--- src/rtl/rv32i_load_store_unit_if.sv ---
// Shared memory-port bundle between the load/store unit and the Von Neumann memory.
//   mem_req   : request valid, held until mem_ready completes it
//   mem_we    : 1 = write cycle
//   mem_addr  : word-aligned byte address
//   mem_wdata : lane-replicated store data
//   mem_wmask : byte enables (0000 on reads)
//   mem_rdata : read word, valid with mem_ready
//   mem_ready : completion of the current request
// master = load/store unit, slave = memory.
interface rv32i_load_store_unit_if;
  logic        mem_req;
  logic        mem_we;
  logic [31:0] mem_addr;
  logic [31:0] mem_wdata;
  logic [3:0]  mem_wmask;
  logic [31:0] mem_rdata;
  logic        mem_ready;

  modport master (
    output mem_req, mem_we, mem_addr, mem_wdata, mem_wmask,
    input  mem_rdata, mem_ready
  );

  modport slave (
    input  mem_req, mem_we, mem_addr, mem_wdata, mem_wmask,
    output mem_rdata, mem_ready
  );
endinterface

--- src/rtl/rv32i_load_store_unit.sv ---
// RV32I memory-access stage. Takes the ALU result as effective address, runs one
// load or store over the shared memory port, returns extended load data.
//   clk, reset         : clock, synchronous active-high reset
//   start_i            : request strobe, accepted only when idle
//   is_store_i         : 1 = SB/SH/SW, 0 = load
//   funct3_i           : RV32I width/sign code
//   addr_i             : effective byte address
//   store_data_i       : rs2 value
//   busy_o             : state != idle
//   done_o             : one-cycle completion pulse
//   load_data_o        : extended load result, valid with done_o
//   err_misaligned_o   : with done_o, misaligned address or illegal funct3
//   err_timeout_o      : with done_o, memory never answered
//   mem                : memory port (master side)
module rv32i_load_store_unit #(
  parameter int unsigned TIMEOUT_CYCLES = 16,
  parameter int unsigned TMO_W          = 5
) (
  input  logic                           clk,
  input  logic                           reset,
  input  logic                           start_i,
  input  logic                           is_store_i,
  input  logic [2:0]                     funct3_i,
  input  logic [31:0]                    addr_i,
  input  logic [31:0]                    store_data_i,
  output logic                           busy_o,
  output logic                           done_o,
  output logic [31:0]                    load_data_o,
  output logic                           err_misaligned_o,
  output logic                           err_timeout_o,
  rv32i_load_store_unit_if.master        mem
);

  typedef enum logic [1:0] {StIdle, StReq, StResp} state_e;

  state_e             state_q, state_d;
  logic [2:0]         funct3_q;
  logic [1:0]         off_q;
  logic               we_q;
  logic [31:0]        addr_q;
  logic [31:0]        wdata_q;
  logic [3:0]         wmask_q;
  logic [TMO_W-1:0]   cnt_q;
  logic [31:0]        load_data_q;
  logic               err_mis_q;
  logic               err_tmo_q;

  logic               accept, complete, timeout, legal;
  logic [31:0]        fmt_wdata;
  logic [3:0]         fmt_wmask;
  logic [31:0]        rd_shift;
  logic [15:0]        rd_half;
  logic [31:0]        extracted;

  // Legality of the incoming request; stores only exist for B/H/W.
  always_comb begin
    legal = 1'b0;
    case (funct3_i)
      3'b000:  legal = 1'b1;
      3'b001:  legal = ~addr_i[0];
      3'b010:  legal = (addr_i[1:0] == 2'b00);
      3'b100:  legal = ~is_store_i;
      3'b101:  legal = ~is_store_i & ~addr_i[0];
      default: legal = 1'b0;
    endcase
  end

  // Bus-side store formatting; reads present zero data and mask.
  always_comb begin
    fmt_wdata = '0;
    fmt_wmask = '0;
    if (is_store_i) begin
      case (funct3_i[1:0])
        2'b00: begin
          fmt_wdata = {4{store_data_i[7:0]}};
          fmt_wmask = 4'b0001 << addr_i[1:0];
        end
        2'b01: begin
          fmt_wdata = {2{store_data_i[15:0]}};
          fmt_wmask = addr_i[1] ? 4'b1100 : 4'b0011;
        end
        default: begin
          fmt_wdata = store_data_i;
          fmt_wmask = 4'b1111;
        end
      endcase
    end
  end

  // Load extraction from the returned word using the latched byte offset.
  always_comb begin
    rd_shift  = mem.mem_rdata >> {off_q, 3'b000};
    rd_half   = off_q[1] ? mem.mem_rdata[31:16] : mem.mem_rdata[15:0];
    extracted = mem.mem_rdata;
    case (funct3_q)
      3'b000:  extracted = {{24{rd_shift[7]}}, rd_shift[7:0]};
      3'b100:  extracted = {24'b0, rd_shift[7:0]};
      3'b001:  extracted = {{16{rd_half[15]}}, rd_half};
      3'b101:  extracted = {16'b0, rd_half};
      default: extracted = mem.mem_rdata;
    endcase
  end

  always_comb begin
    state_d  = state_q;
    accept   = 1'b0;
    complete = 1'b0;
    timeout  = 1'b0;
    unique case (state_q)
      StIdle: begin
        if (start_i) begin
          accept  = 1'b1;
          // Illegal requests skip the bus and report immediately.
          state_d = legal ? StReq : StResp;
        end
      end
      StReq: begin
        if (mem.mem_ready) begin
          complete = 1'b1;
          state_d  = StResp;
        end else if (cnt_q == TMO_W'(TIMEOUT_CYCLES - 1)) begin
          timeout = 1'b1;
          state_d = StResp;
        end
      end
      StResp:  state_d = StIdle;
      default: state_d = StIdle;
    endcase
  end

  always_ff @(posedge clk) begin
    if (reset) begin
      state_q     <= StIdle;
      funct3_q    <= '0;
      off_q       <= '0;
      we_q        <= 1'b0;
      addr_q      <= '0;
      wdata_q     <= '0;
      wmask_q     <= '0;
      cnt_q       <= '0;
      load_data_q <= '0;
      err_mis_q   <= 1'b0;
      err_tmo_q   <= 1'b0;
    end else begin
      state_q <= state_d;
      if (accept) begin
        funct3_q  <= funct3_i;
        off_q     <= addr_i[1:0];
        we_q      <= is_store_i;
        addr_q    <= {addr_i[31:2], 2'b00};
        wdata_q   <= fmt_wdata;
        wmask_q   <= fmt_wmask;
        cnt_q     <= '0;
        err_mis_q <= ~legal;
        err_tmo_q <= 1'b0;
      end
      if (state_q == StReq && !mem.mem_ready) cnt_q <= cnt_q + 1'b1;
      if (complete && !we_q) load_data_q <= extracted;
      if (timeout) begin
        load_data_q <= '0;
        err_tmo_q   <= 1'b1;
      end
    end
  end

  assign busy_o           = (state_q != StIdle);
  assign done_o           = (state_q == StResp);
  assign load_data_o      = load_data_q;
  assign err_misaligned_o = err_mis_q;
  assign err_timeout_o    = err_tmo_q;

  assign mem.mem_req   = (state_q == StReq);
  assign mem.mem_we    = we_q;
  assign mem.mem_addr  = addr_q;
  assign mem.mem_wdata = wdata_q;
  assign mem.mem_wmask = wmask_q;

endmodule

--- src/flat_wrapper.sv ---
// flat-port wrapper written by rule: the top's interface ports become plain ports
module rv32i_load_store_unit_flat 
#(
  parameter int unsigned TIMEOUT_CYCLES = 16,
  parameter int unsigned TMO_W          = 5
)
  (clk, reset, start_i, is_store_i, funct3_i, addr_i, store_data_i, busy_o, done_o, load_data_o, err_misaligned_o, err_timeout_o, mem_mem_req, mem_mem_we, mem_mem_addr, mem_mem_wdata, mem_mem_wmask, mem_mem_rdata, mem_mem_ready);
  rv32i_load_store_unit_if mem_i ();
  input  logic clk;
  input  logic reset;
  input  logic start_i;
  input  logic is_store_i;
  input  logic [2:0] funct3_i;
  input  logic [31:0] addr_i;
  input  logic [31:0] store_data_i;
  output logic busy_o;
  output logic done_o;
  output logic [31:0] load_data_o;
  output logic err_misaligned_o;
  output logic err_timeout_o;
  output wire logic [$bits(mem_i.mem_req)-1:0] mem_mem_req;
  output wire logic [$bits(mem_i.mem_we)-1:0] mem_mem_we;
  output wire logic [$bits(mem_i.mem_addr)-1:0] mem_mem_addr;
  output wire logic [$bits(mem_i.mem_wdata)-1:0] mem_mem_wdata;
  output wire logic [$bits(mem_i.mem_wmask)-1:0] mem_mem_wmask;
  input wire logic [$bits(mem_i.mem_rdata)-1:0] mem_mem_rdata;
  input wire logic [$bits(mem_i.mem_ready)-1:0] mem_mem_ready;
  assign mem_mem_req = mem_i.mem_req;
  assign mem_mem_we = mem_i.mem_we;
  assign mem_mem_addr = mem_i.mem_addr;
  assign mem_mem_wdata = mem_i.mem_wdata;
  assign mem_mem_wmask = mem_i.mem_wmask;
  assign mem_i.mem_rdata = mem_mem_rdata;
  assign mem_i.mem_ready = mem_mem_ready;
  rv32i_load_store_unit #(.TIMEOUT_CYCLES(TIMEOUT_CYCLES), .TMO_W(TMO_W)) u_core (.clk(clk), .reset(reset), .start_i(start_i), .is_store_i(is_store_i), .funct3_i(funct3_i), .addr_i(addr_i), .store_data_i(store_data_i), .busy_o(busy_o), .done_o(done_o), .load_data_o(load_data_o), .err_misaligned_o(err_misaligned_o), .err_timeout_o(err_timeout_o), .mem(mem_i));
endmodule
--- config.mk ---
export PLATFORM = ihp-sg13g2
export DESIGN_NAME = rv32i_load_store_unit_flat
export DESIGN_NICKNAME = d
export VERILOG_FILES = /design/src/rtl/rv32i_load_store_unit_if.sv /design/src/rtl/rv32i_load_store_unit.sv /design/src/flat_wrapper.sv
export SDC_FILE = /design/constraint.sdc
export NUM_CORES = 1
export LEC_CHECK = 0
export ABC_AREA = 1
export BUFFER_PORTS_ARGS = -buffer_cell sg13g2_buf_2
export CORE_MARGIN = 20
export CORE_UTILIZATION = 47
export CTS_CLUSTER_DIAMETER = 100
export DETAILED_ROUTE_END_ITERATION = 10
export PLACE_DENSITY = 0.78
export REMOVE_ABC_BUFFERS = 1
export SLEW_MARGIN = 30
export SYNTH_ARGS = -nofsm -noshare
export SYNTH_HDL_FRONTEND = slang
export SYNTH_SLANG_ARGS = --single-unit
export TNS_END_PERCENT = 10
--- constraint.sdc ---
create_clock -name clk -period 1 [get_ports clk]
set_input_delay 0.05 -clock clk [delete_from_list [all_inputs] [get_ports clk]]
set_output_delay 0.05 -clock clk [all_outputs]
set_load 0.05 [all_outputs]
==> results of run 1 <==
==> power by group <==
group / internal (mW) / switching [mW]
clock network: 4.78 / 1.95
logic: 0.892 / 1.31
registers: 6.45 / 0.112
total: 12.1 / 3.37
==> path summary, 6_finish.rpt <==
check | startpoint | end
max | u_core.state_q[0] | u_core.mem.mem_wdata[23]
min | mem_mem_rdata[11] | u_core.load_data_o[11]
max reg2reg | u_core.state_q[0] | u_core.mem.mem_wdata[23]
min reg2reg | u_core.mem.mem_addr[21] | u_core.mem.mem_addr[21]
==> area by class of cell <==
cell class	count	area (um2)	area share, %
multi-input cells	478	4389	24.93
clock inverters	15	81.65	0.4638
tie cells	115	834.6	4.741
repair buffers	413	4814	27.34
inverters	71	437.3	2.484
clock buffers	49	1504	8.545
flip-flops and latches	113	5543	31.49
==> repair_timing <==
item | 4_1_cts | 5_1_grt
hold endpoints to repair | 85 | 3
hold buffers | 81 | 3
setup endpoints to repair | 39 | 99
pin swaps | 7 | 33
resized for setup | 29 | 56
setup buffers | 7 | 7
==> routing by layer <==
metal / wire length [um] / vias up / GRT usage, %
Metal1: - / 3390 / -
Metal4: 3148 / 16 / 1.010
Metal5: 54 / - / 0
Metal3: 14520 / 436 / 17.49
Metal2: 18860 / 3328 / 32.22
==> per-stage QoR <==
stage,cells,instance area (um2),setup TNS (ns)
floorplan,777,11030,-69.97
global placement,1091,14050,-0.5732
detailed placement,1092,14050,-1.002
CTS,1244,17190,-0.1761
global route,1254,17600,-5.656
finish,1254,17600,-2.420
==> cell usage in the layout, fill, tap and decap left out, drive strengths merged <==
| master | instances |
|---|---|
| o21ai | 79 |
| a22oi | 21 |
| a221oi | 1 |
| tielo | 2 |
| dfrbpq | 113 |
| a21o | 9 |
| dlygate4sd3 | 84 |
| nor2b | 23 |
| nand2 | 115 |
| nand2b | 3 |
| nand3b | 7 |
| nor3 | 25 |
| tiehi | 113 |
| nor4 | 1 |
| nor2 | 84 |
| inv | 86 |
| mux2 | 8 |
| buf | 378 |
| nand3 | 24 |
| a21oi | 78 |
==> cells by family (layout without fill, tap and decap cells) <==
family | count (synthesis) | in the layout
simple gates | 282 | 282
compound gates | 188 | 188
buf+inv | 119 | 548
flops | 113 | 113
mux | 8 | 8
other cells | 2 | 115
==> critical path: stages, from the launching register on <==
cell and delay [ns]:
dfrbpq_1 0.18, buf_2 0.09, nor2_2 0.08, nand2_2 0.11, nor2_2 0.11, buf_8 0.11, buf_8 0.08, a22oi_1 0.09
nor2_1 0.11
==> state kept, by name, summed over array words and instances, names as in the netlist <==
name and flops:
u_core.err_misaligned_o 1, u_core.cnt_q 5, u_core.mem.mem_wdata 32, u_core.load_data_o 32
u_core.mem.mem_addr 30, u_core.err_timeout_o 1, u_core.state_q 2, u_core.funct3_q 3
u_core.mem.mem_wmask 4, u_core.off_q 2, u_core.mem.mem_we 1
==> results by group, run 1 <==
Global route
  • Initial antenna violation count: 0
  • GRT Total Usage: 12.21%
  • GRT overflow: 0
  • Largest net degree at the start of global routing: 17
  • First-pass GRT wire length: 49920 um
  • Number of global-route vias before repair: 6942

STA
  • Actual slew at the worst max-slew pin: 0.2282 ns
  • Max Slew Vio Count: 0
  • Hold WS: 0.02078 ns
  • Unrepaired setup endpoints after global routing: true
  • Final Hold Fails: 0
  • Worst setup margin: -0.1017 ns
  • Tcrit/Tclk final: 110.2%
  • Max-Slew Margin vs Limit: 90.90%
  • Clock Skew: 0.01261 ns
  • Pins over their fanout limit: 1
  • Fmax: 0.9077 GHz
  • # setup viols final: 62
  • Fin crit period: 1.102 ns

Power
  • P_leak: 478.2 nW
  • Max VDD drop: 0.01598 V
  • Total design power: 15.49 mW
  • Cell Pwr Density: 879.7 nW/um2

Placed design
  • RePlAce Congestion: 0.5927
  • Detail Placement HPWL: 21760 um
  • Port Buf Inserts: 207
  • Pre-CTS WS: -0.06295 ns

Floorplan
  • Height of the die: 191.2 um
  • Core Footprint: 22220 um2
  • N_taps: 0
  • I/O pin total: 210
  • Die width: 191.2 um
  • Die area: 36560 um2
  • Initial Util: 48.37%
  • Row cnt: 39

Route
  • Iter 0 DRT Violations: 625
  • Vias/cell: 5.718
  • Drt first pass iters: 7
  • # DRC: 0
  • Vias post-DR: 7170
  • WL/cell: 29.17 um
  • WL final: 36580 um
  • Routed Antenna Nets: 0

CTS
  • H-tree levels: 5
  • Cts bufs inserted: 49
  • Clk slew on worst S/H paths: 0.03 ns
  • TritonCTS Sinks: 113
  • TritonCTS clock tree: done
  • Clock latency at the later pin of the worst-skew pair: 0.37 ns
  • Clk buf depth: 3
  • Clock Root Buffer: buf_8

Setup path
  • CP Capture Type: flop
  • Critical path arrival: 1.33 ns
  • Critical path peak fanout: 8
  • CP Launch Type: flop
  • Required @ worst endpoint: 1.23 ns
  • Setup CP Type: reg -> reg
  • Flop2flop setup slack: -0.10 ns
  • Reg2Reg Depth: 8

Synthesis
  • Post-Syn Area: 10750 um2
  • Mux cell area share after synthesis: 1.351%
  • Primary FF master, synth: dfrbpq_1
  • Largest area contributor in the netlist: dfrbpq_1
  • Compound-Gate Fraction of Synth Area: 16.57%
  • Sequential area share after synthesis: 51.51%
  • Synth top area share: 51.51%
  • XOR/XNOR Fraction of Synth Area: 0%
  • Distinct cell type count after synthesis: 29
  • Gate Count Post-Synth: 712
  • Avg Cell Area, Syn: 15.09 um2
  • Ranking of synthesized cells by area: dfrbpq_1, nand2_1, o21ai_1
  • Post-synthesis simple-gate area fraction: 21.54%
  • Seq cells post-synth: 113
  • Most numerous cell in the Yosys netlist: dfrbpq_1
  • Main combinational cell family by area after synthesis: simple AND/OR/NAND/NOR gates
  • Most frequent cells after synthesis: dfrbpq_1, nand2_1, nor2_1, o21ai_1, a21oi_1
  • YS warnings: 1

Finish
  • Fin nets: 1345
  • Fill cells: 803
  • Share of cells above drive strength 1: 30.86%
  • Layout area overhead: 63.80%
  • # diodes: 0
  • Final Core Density: 79.23%

Worst hold path
  • Min-Delay Path Depth: 5
  • Hold crit path type: in -> reg

Outcome
  • Status: finished with violations
  • Failing checks: fanout limit, setup timing

Run
  • Max Cap Viol: 0
No activity file was read; power rests on OpenSTA's default activity.
==> run 2, diff against run 1 <==
Settings changed: SKIP_CTS_REPAIR_TIMING from default to 1, SLEW_MARGIN 30 to 10.
==> results by group, run 2 (synthesis results as in run 1) <==
Outcome
  • Status: finished with violations
  • Failing checks: fanout limit, setup timing

Placed design
  • RePlAce Congestion: 0.5927
  • Placed cell count: 1092
  • Placed cell areas: 14050 um2
  • Port Buf Inserts: 207
  • Detail Placement HPWL: 21760 um
  • Pre-CTS WS: -0.06295 ns

CTS
  • TritonCTS clock tree: done
  • Clk slew on worst S/H paths: 0.03 ns
  • Clock latency at the later pin of the worst-skew pair: 0.37 ns
  • TritonCTS Sinks: 113
  • Clock Root Buffer: buf_8
  • Cts bufs inserted: 49
  • H-tree levels: 5
  • Clk buf depth: 3

Setup path
  • CP Capture Type: flop
  • Critical path arrival: 1.39 ns
  • Required @ worst endpoint: 1.22 ns
  • CP Launch Type: flop
  • Setup CP Type: reg -> reg
  • Critical path peak fanout: 8

Finish
  • Fill cells: 851
  • Share of cells above drive strength 1: 31.72%
  • # diodes: 0
  • Post-route cell area: 17400 um2
  • Most frequent cells in the layout: buf_2, tiehi, nand2_1
  • Layout area overhead: 61.93%
  • Non-filler cells, final: 1236
  • Commonest non-fill, non-tap cell in the layout: buf_2
  • Fin nets: 1327

Route
  • Drt first pass iters: 5
  • Routed Antenna Nets: 0
  • WL final: 34250 um
  • Vias/cell: 5.508
  • # DRC: 0
  • WL/cell: 27.71 um
  • Iter 0 DRT Violations: 560
  • Vias post-DR: 6808

STA
  • Tcrit/Tclk final: 117.6%
  • Max-Slew Margin vs Limit: 91.05%
  • Final setup TNS: -4.481 ns
  • Clock Skew: 0.008304 ns
  • Max Slew Vio Count: 0
  • Worst setup margin: -0.1759 ns
  • # setup viols final: 72
  • Actual slew at the worst max-slew pin: 0.2245 ns
  • Fin crit period: 1.176 ns
  • Unrepaired setup endpoints after global routing: true
  • Fmax: 0.8504 GHz
  • Pins over their fanout limit: 1
  • Final Hold Fails: 0

Floorplan
  • Core Footprint: 22220 um2
  • Initial Util: 48.37%
  • Row cnt: 39
  • Die width: 191.2 um
  • N_taps: 0
  • Height of the die: 191.2 um
  • I/O pin total: 210
  • Die area: 36560 um2

Power
  • P_leak: 479.0 nW
  • Max VDD drop: 0.03008 V
  • Cell Pwr Density: 886.4 nW/um2

Global route
  • Gr busiest metal: Metal2
  • GRT overflow: 0
  • First-pass GRT wire length: 41030 um
  • Number of global-route vias before repair: 6189
  • GRT Total Usage: 9.951%
  • Metal4 Use GR: 0%
  • Largest net degree at the start of global routing: 17
  • Metal3 Usage GRT: 16.24%
  • Initial antenna violation count: 0
  • Grt Metal2 use: 24.50%

Worst hold path
  • Hold crit path type: in -> reg

Run
  • Max Cap Viol: 0
==> run 2: cell types whose count changed in the layout (fill, tap and decap cells not counted), sizes merged <==
cell,delta
dlygate4sd3,-18
==> run 2: final timing paths <==
kind / from / endpoint / slack [ns] / cells after the start
worst max register to register: u_core.state_q[1] / u_core.mem.mem_wdata[8] / -0.18 / 8
worst min-delay path: mem_mem_rdata[10] / u_core.load_data_o[10] / 0.004 / 5
worst min register to register: u_core.mem.mem_addr[21] / u_core.mem.mem_addr[21] / 0.29 / 2
worst max-delay path: u_core.state_q[1] / u_core.mem.mem_wdata[8] / -0.18 / 8
==> run 2: layout make-up <==
class	count	area [um2]	share of cell area, %
Clock buffer	49	1504	8.644
Clock inverter	15	81.65	0.4692
Inverter	71	428.2	2.461
Multi-Input combinational cell	478	4422	25.41
Sequential cell	113	5543	31.85
Tie cell	115	834.6	4.796
Timing Repair Buffer	395	4589	26.37
==> run 2: power breakdown <==
group	internal (mW)	switching, mW
Clock	4.78	1.93
Sequential	6.45	0.113
Combinational	0.885	1.27
==> run 2: routing by layer <==
| layer | vias up | wire length [um] |
|---|---|---|
| Metal1 | 3359 | - |
| Metal2 | 3091 | 17920 |
| Metal3 | 350 | 13790 |
| Metal4 | 8 | 2483 |
| Metal5 | - | 47 |
==> run 2: metrics by stage <==
stage / utilization, % / power, mW / hold slack (ns)
after global routing: 78.32 / 15.86 / -0.006778
after CTS: 70.38 / 14.91 / -0.1322
final: 78.32 / 15.43 / 0.003794
after global placement: 63.21 / 8.253 / 0.2536
after detailed placement: 63.25 / 8.285 / 0.2566
after floorplan: - / 7.516 / 0.1027
==> run 2: critical path, stage by stage, from the launching register on <==
cell and delay [ns]:
dfrbpq_2 0.20, buf_8 0.08, nor2_2 0.08, nand2_2 0.12
nor2_2 0.14, inv_2 0.07, buf_8 0.09, a21o_1 0.12
a21oi_1 0.12
==> run 3, diff against run 2 <==
Settings changed: MAX_ROUTING_LAYER from default to Metal4.
==> results by group, run 3 (synthesis results as in run 1) <==
Outcome
  • Status: finished with violations
  • Failing checks: hold timing, fanout limit, setup timing

CTS
  • Cts bufs inserted: 49
  • Clock Root Buffer: buf_8
  • Clk buf depth: 3
  • TritonCTS Sinks: 113
  • Clock latency at the later pin of the worst-skew pair: 0.37 ns
  • Clk slew on worst S/H paths: 0.03 ns
  • TritonCTS clock tree: done
  • H-tree levels: 5

Floorplan
  • Row cnt: 39
  • Height of the die: 191.2 um
  • Core Footprint: 22220 um2
  • N_taps: 0
  • Die width: 191.2 um
  • I/O pin total: 210
  • Die area: 36560 um2
  • Initial Util: 48.37%

Route
  • Routed Antenna Nets: 0
  • Vias/cell: 5.595
  • Vias post-DR: 6916
  • WL final: 34680 um
  • WL/cell: 28.06 um
  • # DRC: 0
  • Metal3 WL: 13930 um
  • Metal2 WL: 18280 um
  • Drt first pass iters: 4
  • Metal4 wire len: 2467 um
  • Iter 0 DRT Violations: 603

Finish
  • Layout area overhead: 62.01%
  • Most frequent cells in the layout: buf_2, tiehi, nand2_1
  • Non-filler cells, final: 1236
  • Fill cells: 846
  • Commonest non-fill, non-tap cell in the layout: buf_2
  • Post-route cell area: 17410 um2
  • Final Core Density: 78.36%
  • Share of cells above drive strength 1: 31.72%
  • Fin nets: 1327
  • # diodes: 0

Setup path
  • Flop2flop setup slack: -0.13 ns
  • CP Cell Sequence: dlygate4sd3_1 -> buf_2 -> inv_1 -> nand2_1 -> inv_2 -> buf_1 -> nand2_1 -> a21o_1 -> a21oi_1
  • Critical path peak fanout: 8
  • Slowest-stage cell, CP: dlygate4sd3_1
  • Worst path max stage delay: 0.37 ns
  • Worst path most repeated cell: nand2_1
  • Critical path arrival: 1.35 ns
  • Setup CP Type: in -> reg
  • CP Capture Type: flop
  • Required @ worst endpoint: 1.22 ns
  • CP Launch Type: input port

STA
  • Fin crit period: 1.136 ns
  • Worst setup margin: -0.1363 ns
  • Max Slew Vio Count: 0
  • # setup viols final: 76
  • Fmax: 0.8800 GHz
  • Final Hold Fails: 2
  • Final setup TNS: -3.643 ns
  • Clock Skew: 0.008108 ns
  • Actual slew at the worst max-slew pin: 0.2467 ns
  • Max-Slew Margin vs Limit: 90.16%
  • Pins over their fanout limit: 1
  • Tcrit/Tclk final: 113.6%
  • Unrepaired setup endpoints after global routing: true
  • Hold WS: -0.003976 ns

Power
  • Max VDD drop: 0.01910 V
  • Cell Pwr Density: 886.8 nW/um2
  • P_leak: 479.4 nW

Placed design
  • RePlAce Congestion: 0.7446
  • Placed cell count: 1092
  • Detail Placement HPWL: 21760 um
  • Placed cell areas: 14050 um2
  • Port Buf Inserts: 207

Global route
  • GRT overflow: 0
  • First-pass GRT wire length: 41150 um
  • Largest net degree at the start of global routing: 17
  • GRT Total Usage: 13.86%
  • Initial antenna violation count: 0
  • Number of global-route vias before repair: 6245

Run
  • Max Cap Viol: 0

Worst hold path
  • Hold crit path type: in -> reg
-- run 3: cell types whose count changed in the layout (fill, tap and decap cells not counted) --
cell / delta
buf_4: -1
buf_8: +1
-- run 3: worst max-delay path: cells and delay by family --
kind	cells	cell delay, ns
compound gates	2	0.25
simple gates	2	0.24
buf+inv	5	0.82
-- run 3: layout make-up --
cell class,instances,area [um2],share of cell area [%]
tie,115,834.6,4.794
inverter,71,428.2,2.459
clock inverter,15,81.65,0.4689
timing repair buffer,395,4598,26.41
multi-input combinational,478,4422,25.40
clock buffer,49,1504,8.639
sequential,113,5543,31.84
-- run 3: stage by stage --
| stage | setup WS [ns] | total power, mW |
|---|---|---|
| global route | -0.1881 | 15.86 |
| floorplan | -1.232 | 7.516 |
| global placement | -0.03332 | 8.253 |
| finish | -0.1363 | 15.44 |
| detailed placement | -0.06295 | 8.285 |
| CTS | -0.09087 | 14.91 |
-- run 3: worst paths after layout --
| kind | startpoint | cells after the start | end |
|---|---|---|---|
| worst min register to register | u_core.mem.mem_addr[21] | 2 | u_core.mem.mem_addr[21] |
| worst min-delay path | mem_mem_rdata[10] | 5 | u_core.load_data_o[10] |
| worst max register to register | u_core.state_q[1] | 8 | u_core.mem.mem_wdata[25] |
| worst max-delay path | funct3_i[0] | 9 | u_core.mem.mem_wdata[12] |
-- run 3: where the power goes --
group	switching (mW)	total, mW	internal [mW]
Clock	1.93	6.71	4.78
Sequential	0.113	6.56	6.45
Combinational	1.28	2.17	0.886
Total	3.33	15.4	12.1
-- run 3: metal layers --
metal | share of wire (%) | up-vias | track usage (%)
Metal2 | 53 | 3187 | 24.77
Metal1 | - | 3363 | -
Metal4 | 7.1 | 0 | 0
Metal3 | 40 | 366 | 16.13
Metal5 | 0 | - | -
